File: src/rtl/conv_window_mac_if.sv
// Memory-read and result-handshake bundle for conv_window_mac.
// master: the MAC engine side; slave: input memory / weight ROM / output stage side.
interface conv_window_mac_if #(
  parameter int unsigned DATA_WIDTH = 32,
  parameter int unsigned ACC_WIDTH  = 32
) ();
  logic                  mem_en;
  logic [3:0]            mul_shift;
  logic [3:0]            accu_shift;
  logic [DATA_WIDTH-1:0] mem_data;
  logic [3:0]            weight_idx;
  logic [DATA_WIDTH-1:0] weight_data;
  logic [ACC_WIDTH-1:0]  result;
  logic [3:0]            result_idx;
  logic                  result_valid;
  logic                  result_ready;

  modport master (
    output mem_en, mul_shift, accu_shift, weight_idx,
    input  mem_data, weight_data,
    output result, result_idx, result_valid,
    input  result_ready
  );

  modport slave (
    input  mem_en, mul_shift, accu_shift, weight_idx,
    output mem_data, weight_data,
    input  result, result_idx, result_valid,
    output result_ready
  );
endinterface

File: src/rtl/conv_window_mac.sv
// 3x3 valid convolution over a 5x5 tile: walks window offsets, MACs nine products per window.
// Define CONV_RELU_EN to clamp negative window sums to zero.
module conv_window_mac #(
  parameter int unsigned DATA_WIDTH = 32,
  parameter int unsigned ACC_WIDTH  = 32
) (
  input  logic             clk,
  input  logic             rst,
  input  logic             start,
  output logic             busy,
  output logic             done,
  conv_window_mac_if.master bus
);

  typedef enum logic [2:0] {StIdle, StFetch, StDrain, StOutput, StDone} state_e;

  state_e                       state_q, state_d;
  logic [3:0]                   j_q, j_d, k_q, k_d;
  logic                         mac_vld_q, mac_first_q;
  logic [ACC_WIDTH-1:0]         acc_q, acc_d, result_q, result_d, sum;
  logic signed [ACC_WIDTH-1:0]  pix_ext, wgt_ext, prod;

  // Row-major offsets of a 3x3 window inside a 5-wide tile.
  function automatic logic [3:0] ofs(input logic [3:0] i);
    case (i)
      4'd0:    return 4'd0;
      4'd1:    return 4'd1;
      4'd2:    return 4'd2;
      4'd3:    return 4'd5;
      4'd4:    return 4'd6;
      4'd5:    return 4'd7;
      4'd6:    return 4'd10;
      4'd7:    return 4'd11;
      4'd8:    return 4'd12;
      default: return 4'd0;
    endcase
  endfunction

  always_comb begin
    state_d          = state_q;
    j_d              = j_q;
    k_d              = k_q;
    bus.mem_en       = 1'b0;
    bus.mul_shift    = 4'd0;
    bus.accu_shift   = 4'd0;
    bus.weight_idx   = 4'd0;
    bus.result       = '0;
    bus.result_idx   = 4'd0;
    bus.result_valid = 1'b0;
    busy             = (state_q != StIdle);
    done             = 1'b0;
    case (state_q)
      StIdle: begin
        if (start) begin
          state_d = StFetch;
          j_d     = 4'd0;
          k_d     = 4'd0;
        end
      end
      StFetch: begin
        bus.mem_en     = 1'b1;
        bus.mul_shift  = ofs(k_q);
        bus.accu_shift = ofs(j_q);
        bus.weight_idx = k_q;
        if (k_q == 4'd8) begin
          state_d = StDrain;
          k_d     = 4'd0;
        end else begin
          k_d = k_q + 4'd1;
        end
      end
      StDrain: state_d = StOutput;
      StOutput: begin
        bus.result_valid = 1'b1;
        bus.result       = result_q;
        bus.result_idx   = j_q;
        if (bus.result_ready) begin
          if (j_q == 4'd8) begin
            state_d = StDone;
          end else begin
            state_d = StFetch;
            j_d     = j_q + 4'd1;
            k_d     = 4'd0;
          end
        end
      end
      StDone: begin
        done    = 1'b1;
        state_d = StIdle;
        j_d     = 4'd0;
      end
      default: state_d = StIdle;
    endcase
  end

  // Low ACC_WIDTH bits of the signed product equal the product of the sign-extended operands.
  always_comb begin
    pix_ext  = ACC_WIDTH'($signed(bus.mem_data));
    wgt_ext  = ACC_WIDTH'($signed(bus.weight_data));
    prod     = pix_ext * wgt_ext;
    sum      = (mac_first_q ? '0 : acc_q) + prod;
    acc_d    = mac_vld_q ? sum : acc_q;
    result_d = result_q;
    if (state_q == StDrain) begin
`ifdef CONV_RELU_EN
      result_d = sum[ACC_WIDTH-1] ? '0 : sum;
`else
      result_d = sum;
`endif
    end
  end

  always_ff @(posedge clk) begin
    if (rst) begin
      state_q     <= StIdle;
      j_q         <= 4'd0;
      k_q         <= 4'd0;
      acc_q       <= '0;
      result_q    <= '0;
      mac_vld_q   <= 1'b0;
      mac_first_q <= 1'b0;
    end else begin
      state_q     <= state_d;
      j_q         <= j_d;
      k_q         <= k_d;
      acc_q       <= acc_d;
      result_q    <= result_d;
      mac_vld_q   <= (state_q == StFetch);
      mac_first_q <= (state_q == StFetch) && (k_q == 4'd0);
    end
  end

endmodule

File: src/flat_wrapper.sv
// flat-port wrapper written by rule: the top's interface ports become plain ports
module conv_window_mac_flat 
#(
  parameter int unsigned DATA_WIDTH = 32,
  parameter int unsigned ACC_WIDTH  = 32
)
  (clk, rst, start, busy, done, bus_mem_en, bus_mul_shift, bus_accu_shift, bus_weight_idx, bus_mem_data, bus_weight_data, bus_result, bus_result_idx, bus_result_valid, bus_result_ready);
  conv_window_mac_if #(.DATA_WIDTH(DATA_WIDTH), .ACC_WIDTH(ACC_WIDTH)) bus_i ();
  input  logic clk;
  input  logic rst;
  input  logic start;
  output logic busy;
  output logic done;
  output wire logic [$bits(bus_i.mem_en)-1:0] bus_mem_en;
  output wire logic [$bits(bus_i.mul_shift)-1:0] bus_mul_shift;
  output wire logic [$bits(bus_i.accu_shift)-1:0] bus_accu_shift;
  output wire logic [$bits(bus_i.weight_idx)-1:0] bus_weight_idx;
  input wire logic [$bits(bus_i.mem_data)-1:0] bus_mem_data;
  input wire logic [$bits(bus_i.weight_data)-1:0] bus_weight_data;
  output wire logic [$bits(bus_i.result)-1:0] bus_result;
  output wire logic [$bits(bus_i.result_idx)-1:0] bus_result_idx;
  output wire logic [$bits(bus_i.result_valid)-1:0] bus_result_valid;
  input wire logic [$bits(bus_i.result_ready)-1:0] bus_result_ready;
  assign bus_mem_en = bus_i.mem_en;
  assign bus_mul_shift = bus_i.mul_shift;
  assign bus_accu_shift = bus_i.accu_shift;
  assign bus_weight_idx = bus_i.weight_idx;
  assign bus_i.mem_data = bus_mem_data;
  assign bus_i.weight_data = bus_weight_data;
  assign bus_result = bus_i.result;
  assign bus_result_idx = bus_i.result_idx;
  assign bus_result_valid = bus_i.result_valid;
  assign bus_i.result_ready = bus_result_ready;
  conv_window_mac #(.DATA_WIDTH(DATA_WIDTH), .ACC_WIDTH(ACC_WIDTH)) u_core (.clk(clk), .rst(rst), .start(start), .busy(busy), .done(done), .bus(bus_i));
endmodule
File: config.mk
export PLATFORM = asap7
export DESIGN_NAME = conv_window_mac_flat
export DESIGN_NICKNAME = d
export VERILOG_FILES = /design/src/rtl/conv_window_mac_if.sv /design/src/rtl/conv_window_mac.sv /design/src/flat_wrapper.sv
export SDC_FILE = /design/constraint.sdc
export NUM_CORES = 2
export LEC_CHECK = 0
export BUFFER_PORTS_ARGS = -buffer_cell BUFx2_ASAP7_75t_R
export CAP_MARGIN = 40
export CORE_MARGIN = 1.2
export CORE_UTILIZATION = 39
export CORNER = WC
export CTS_CLUSTER_SIZE = 8
export DETAILED_ROUTE_END_ITERATION = 8
export HOLD_SLACK_MARGIN = 6.0
export PLACE_DENSITY_LB_ADDON = 0.05
export SKIP_LAST_GASP = 1
export SLEW_MARGIN = 20
export SYNTH_ARGS = -nofsm -noshare
export SYNTH_HDL_FRONTEND = slang
export SYNTH_SLANG_ARGS = --single-unit
File: constraint.sdc
# times in ps, capacitances in fF
create_clock -name clk -period 4550 [get_ports clk]
set_clock_uncertainty 20 [all_clocks]
set_input_delay 910 -clock clk [delete_from_list [all_inputs] [get_ports clk]]
set_output_delay 910 -clock clk [all_outputs]
set_load 2 [all_outputs]
After elaboration in Yosys (flattened, before gate mapping). Memory sizes are Yosys's and may differ from the RTL's. A register that Yosys moved wholly into a read port is not among the register bits. Index checks and enable logic that the tools add are counted.

Bits in registers: 77. Latch bits: 0. Memory bits (writable): 0. Memory bits (read-only): 128. Input bits: 68. Output and inout port bits: 52. Logic and storage cells: 58. Memories kept: 2.

Add/subtract/negate cells: 3. Multiply operators: 1. Div/mod/pow operators: 0. $lt $le $gt $ge: 0. Equality and inequality tests: 10. Shift operators: 0. Multiplexer cells: 26. Bitwise operators: 0. Reduce and logical (&&, ||, !) cells: 9.

Memory list: (name not given) (words 16, width 4, read ports 1, clocked after memory_dff 1, wr ports 0, RTL line conv_window_mac.sv:25) `case (i)`; (name not given) (words 16, width 4, read ports 1, clocked after memory_dff 1, wr ports 0, RTL line conv_window_mac.sv:25).

Operators with widths (count): two-way mux 32 bit (2); two-way mux 4 bit (14); adder 32 bit (1); multiplier 32 x 32 -> 32 bit (1); case mux 4 bit (3 select lines) (2); two-way mux 3 bit (4); case mux 3 bit (4 select lines) (1); nonzero test 3 bit (3); adder 4 x 1 -> 4 bit, second input constant (2); equality test 4 bit, second input constant (2); AND reduction 4 bit (2); equality test 3 x 2 -> 1 bit, second input constant (2); inequality test 2 bit, second input constant (3); logical NOT 4 bit (1); equality test 3 x 1 -> 1 bit, second input constant (1); equality test 3 bit, second input constant (1); logical NOT 3 bit (1); two-way mux 1 bit (3); AND reduction 3 bit (1); inequality test 2 x 1 -> 1 bit, second input constant (1); logical AND 1 bit (1).

Longest topological paths before layout.
Depth in word-level cells: 6. Depth in mapped cells: 32. Depth with buffers taken out: 27.

Worst setup path before layout. No wires, ideal clock.

Path type: input port to flip-flop. From: in bus_mem_data[3]. To: reg u_core.result_q[22]. Setup time: 27.6 ps. Arrival time: 2309.3 ps. Data required time: 4502.4 ps. Slack: 2193.1 ps. Stages: 25. Path buffers: 4. Cells stage by stage: BUFx2 -> BUFx2 -> BUFx2 -> AND2x2 -> FAx1 -> FAx1 -> FAx1 -> OR3x1 -> AND2x2 -> XOR2x2 -> FAx1 -> INVx1 -> FAx1 -> OR2x2 -> MAJx2 -> MAJx2 -> OR2x2 -> OA211x2 -> OA21x2 -> OA21x2 -> OA21x2 -> OA21x2 -> XNOR2x2 -> OA211x2 -> BUFx2.

Cells in the longest elaborated chain, start to end: 2.

Ends and longest elaborated chain: start, declared (RTL line flat_wrapper.sv:18) `input wire logic [$bits(bus_i.mem_data)-1:0] bus_mem_data;`; multiplier 32 x 32 -> 32 bit (RTL line conv_window_mac.sv:100) `prod = pix_ext * wgt_ext;`; adder 32 bit (RTL line conv_window_mac.sv:101) `sum = (mac_first_q ? '0 : acc_q) + prod;`; end signal, assigned (RTL line conv_window_mac.sv:127) `result_q <= result_d;`; end, declared (RTL line conv_window_mac.sv:20) `logic [ACC_WIDTH-1:0] acc_q, acc_d, result_q, result_d, sum;`.

Every way passes these cells. A chain may end at the register's enable or synchronous reset.

Worst setup path in the final report.
From: in bus_weight_data[6]. To: reg u_core.result_q[26].

Cells in the longest elaborated chain, start to end: 2.

Ends and longest elaborated chain: start, declared (RTL line flat_wrapper.sv:19) `input wire logic [$bits(bus_i.weight_data)-1:0] bus_weight_data;`; multiplier 32 x 32 -> 32 bit (RTL line conv_window_mac.sv:100); adder 32 bit (RTL line conv_window_mac.sv:101).

Every way passes these cells.

==> flow_summary.toml <==
[die]
die_y_um = 30.3
coreArea_um2 = 767
row_count = 102
die-area_um2 = 920
dieWidth_um = 30.3
start_util_pct = 39.7
ios = 120

[detailed_routing]
top_layer = "M5"
via_per_inst = 6.64
drtPass1Iterations = 4
routed_wl_um = 7210
wl_m4_um = 479
route.detailed.drc = 0
wire_per_inst_um = 2.38
drt.antenna.violating_nets = 0
drtIter0Drc = 472
m3_length_um = 3650
wl_m2_um = 2990
via_count = 20100

[worst_hold_path]
min_path_type = "reg -> reg"
hold_depth = 1

[cts]
insertion_delay_ps = 80
cts_buffer_depth = 2
htree_levels = 3
clkSinkCount = 85
post_cts.repair.setup_buffers = 0
cts_tree = "done"
cts-root-buf = "BUFx8"
cts_buffers = 9
cts_hold_buffers = 0
cts_resized = 0
clk_pin_slew_ps = 28

[setup_path]
cp-start-kind = "primary input"
critPathRequiredTime_ps = 4582
cp_max_fo = 16
crit_cells = 22
cpMostUsedCell = "FAx1"
cp_top_family = "adder cells"
rr_worst_depth = 25
cp_cell_sequence = "BUFx2 -> BUFx2 -> AND2x2 -> FAx1 -> FAx1 -> FAx1 -> OR3x1 -> XOR2x2 -> FAx1 -> INVx1 -> FAx1 -> OR2x2 -> MAJx2 -> MAJx2 -> OR2x2 -> OA211x2 -> OA21x2 -> OA21x2 -> OA21x2 -> OA21x2 -> OR3x1 -> AOI21x1"
crit_type = "in -> reg"
slowest_delay_ps = 158
worst_setup_path_end_kind = "register"
cp_slowest_cell = "FAx1"
path_buf_inv = 3
worstPathArrival_ps = 2407

[sta]
slew_headroom_pct = 20.3
whs_ps = 73.9
tns_ps = 0
min_period_ps = 2375
grt_setup_unrepaired = "no"
final_max_slew_viol_count = 0
fin_crit_sh_pct = 52.2
setup_viol = 0
max_slew.worst_pin.slew_ps = 255
fmax_mhz = 421
hold_viol_final = 0

[layout]
finalInstanceArea_um2 = 310
diodes = 0
drive_gt1_share_pct = 41.4
synthToLayoutAreaGrowth_pct = 1.92
finalNetCount = 3266
final_util_pct = 40.4

[logic_synthesis]
yosysTopAreaCell = "FAx1"
synthXorXnorAreaFrac_pct = 13.3
synthSimpleGateAreaFrac_pct = 26.7
synth_area_um2 = 304
synth-seq-area-share_pct = 8.14
synthCells = 2816
synth_top_area_share_pct = 28.6
synth.ff_latch_count = 85
yosys-top-cells-area = "FAx1 29%, AND2x2 16%, INVx1 10%"
synth_comb_area_leader = "adder cells"
ys_types = 35
synth_compound_gate_area_share_pct = 6.12
async_flop_share_pct = 0
synth_ff_type = "DFFHQNx1"
synth_fa_ha_area_share_pct = 30.4
yosysWarnings = 1
syn-mean-instance-area_um2 = 0.108
synth_nets = 3310

[placed_design]
place_area_um2 = 307
port_buffers = 119
post-dp-hpwl_um = 5940
gp_congestion = 0.572

[global_routing]
grt_pass1_vias = 19800
grt_overflow = 0
grt_pass1_wl_um = 11200
grt_use_total_pct = 9.63
grt_max_degree = 44

[run_status]
status = "complete, no violations"

[flow_run]
maxCapViolations = 0
[synthesized netlist by cell type (2+ instances only)]
master,number
AND2x2,566
AND3x1,33
AND4x1,5
AO21x1,30
AO22x1,3
AO32x1,3
AOI211x1,2
AOI21x1,12
BUFx2,185
BUFx6f,7
DFFHQNx1,85
FAx1,426
INVx1,727
MAJx2,43
NAND2x1,122
NAND2x2,2
NOR2x1,114
NOR3x1,2
OA211x2,58
OA21x2,42
OA22x2,5
OA31x2,3
OAI21x1,8
OR2x2,31
OR3x1,35
OR4x1,7
OR5x1,3
XNOR2x1,9
XNOR2x2,151
XOR2x2,92
[worst paths after layout]
check | from | endpoint | slack, ps
worst max-delay path | bus_weight_data[6] | u_core.result_q[26]$_SDFFE_PP0P_ | 2175
worst min-delay path | u_core.k_q[3]$_SDFFE_PP0P_ | u_core.mac_first_q$_SDFF_PP0_ | 74
worst max register to register | u_core.mac_first_q$_SDFF_PP0_ | u_core.acc_q[31]$_SDFFE_PP0P_ | 2937
worst min register to register | u_core.k_q[3]$_SDFFE_PP0P_ | u_core.mac_first_q$_SDFF_PP0_ | 74
[state kept, by name, summed over array words and instances, names as in the netlist, named ones only]
register / cells
u_core.acc_q: 32
u_core.result_q: 32
u_core.j_q: 4
u_core.k_q: 4
u_core.state_q: 3
u_core.mac_first_q: 1
u_core.mac_vld_q: 1
[area by class of cell]
class	instances	area [um^2]
fill	4249	457
multi-input combinational	1810	233
inverter	728	31.9
sequential	85	24.8
timing repair buffer	138	10.1
tap	256	7.46
clock buffer	14	2.61
clock inverter	2	0.219
[per-stage QoR]
step / std cells / worst slack (ps)
final: 3033 / 2175
after global routing: 3033 / 2106
after detailed placement: 3013 / 2082
after CTS: 3029 / 2172
after floorplan: 2816 / 2193
after global placement: 3009 / 2099
[metal layers]
| layer | vias up | global-route usage (%) |
|---|---|---|
| M1 | 6972 | - |
| M2 | 12200 | 23.6 |
| M3 | 891 | 20.3 |
| M4 | 82 | 1.66 |
| M5 | 0 | 1.07 |
| M6 | 0 | 0 |
| M7 | - | 0 |
[worst register-to-register path, stage delays in order (launching register included)]
cell      delay (ps)
DFFHQNx1          75
BUFx2             92
AND2x2            72
XNOR2x2           61
XNOR2x2           46
FAx1              94
FAx1             118
FAx1             122
FAx1              85
INVx1             31
FAx1              65
INVx1             30
FAx1              64
INVx1             30
FAx1              42
XNOR2x2           66
XNOR2x2           44
XNOR2x2           53
XNOR2x2           46
XNOR2x2           54
XNOR2x2           42
XNOR2x2           54
XNOR2x2           59
OA211x2           57
OR3x1             48
AOI21x1           19
[placed cells by master (no fill, tap or decap), drive strengths merged, types with 5 or more instances in the layout]
cell,count
OAI21,8
OA22,5
INV,730
AO21,30
OR2,31
BUF,152
AND2,567
NAND2,124
NOR2,114
OR3,35
AND3,33
OR4,7
OA211,58
DFFHQN,85
FA,426
XOR2,92
AND4,5
MAJ,43
XNOR2,160
OA21,42
AOI21,12
[kinds of logic (layout without fill, tap and decap cells)]
group           Yosys count  in the layout
flops                    85             85
xor+xnor                252            252
fa+ha+maj               469            469
buf+inv                 921            882
compound gates          167            167
simple gates            922            922
Power is left out: the tool's default activity adds up to more than one toggle a clock period on the data nets, which glitch-free logic cannot reach.
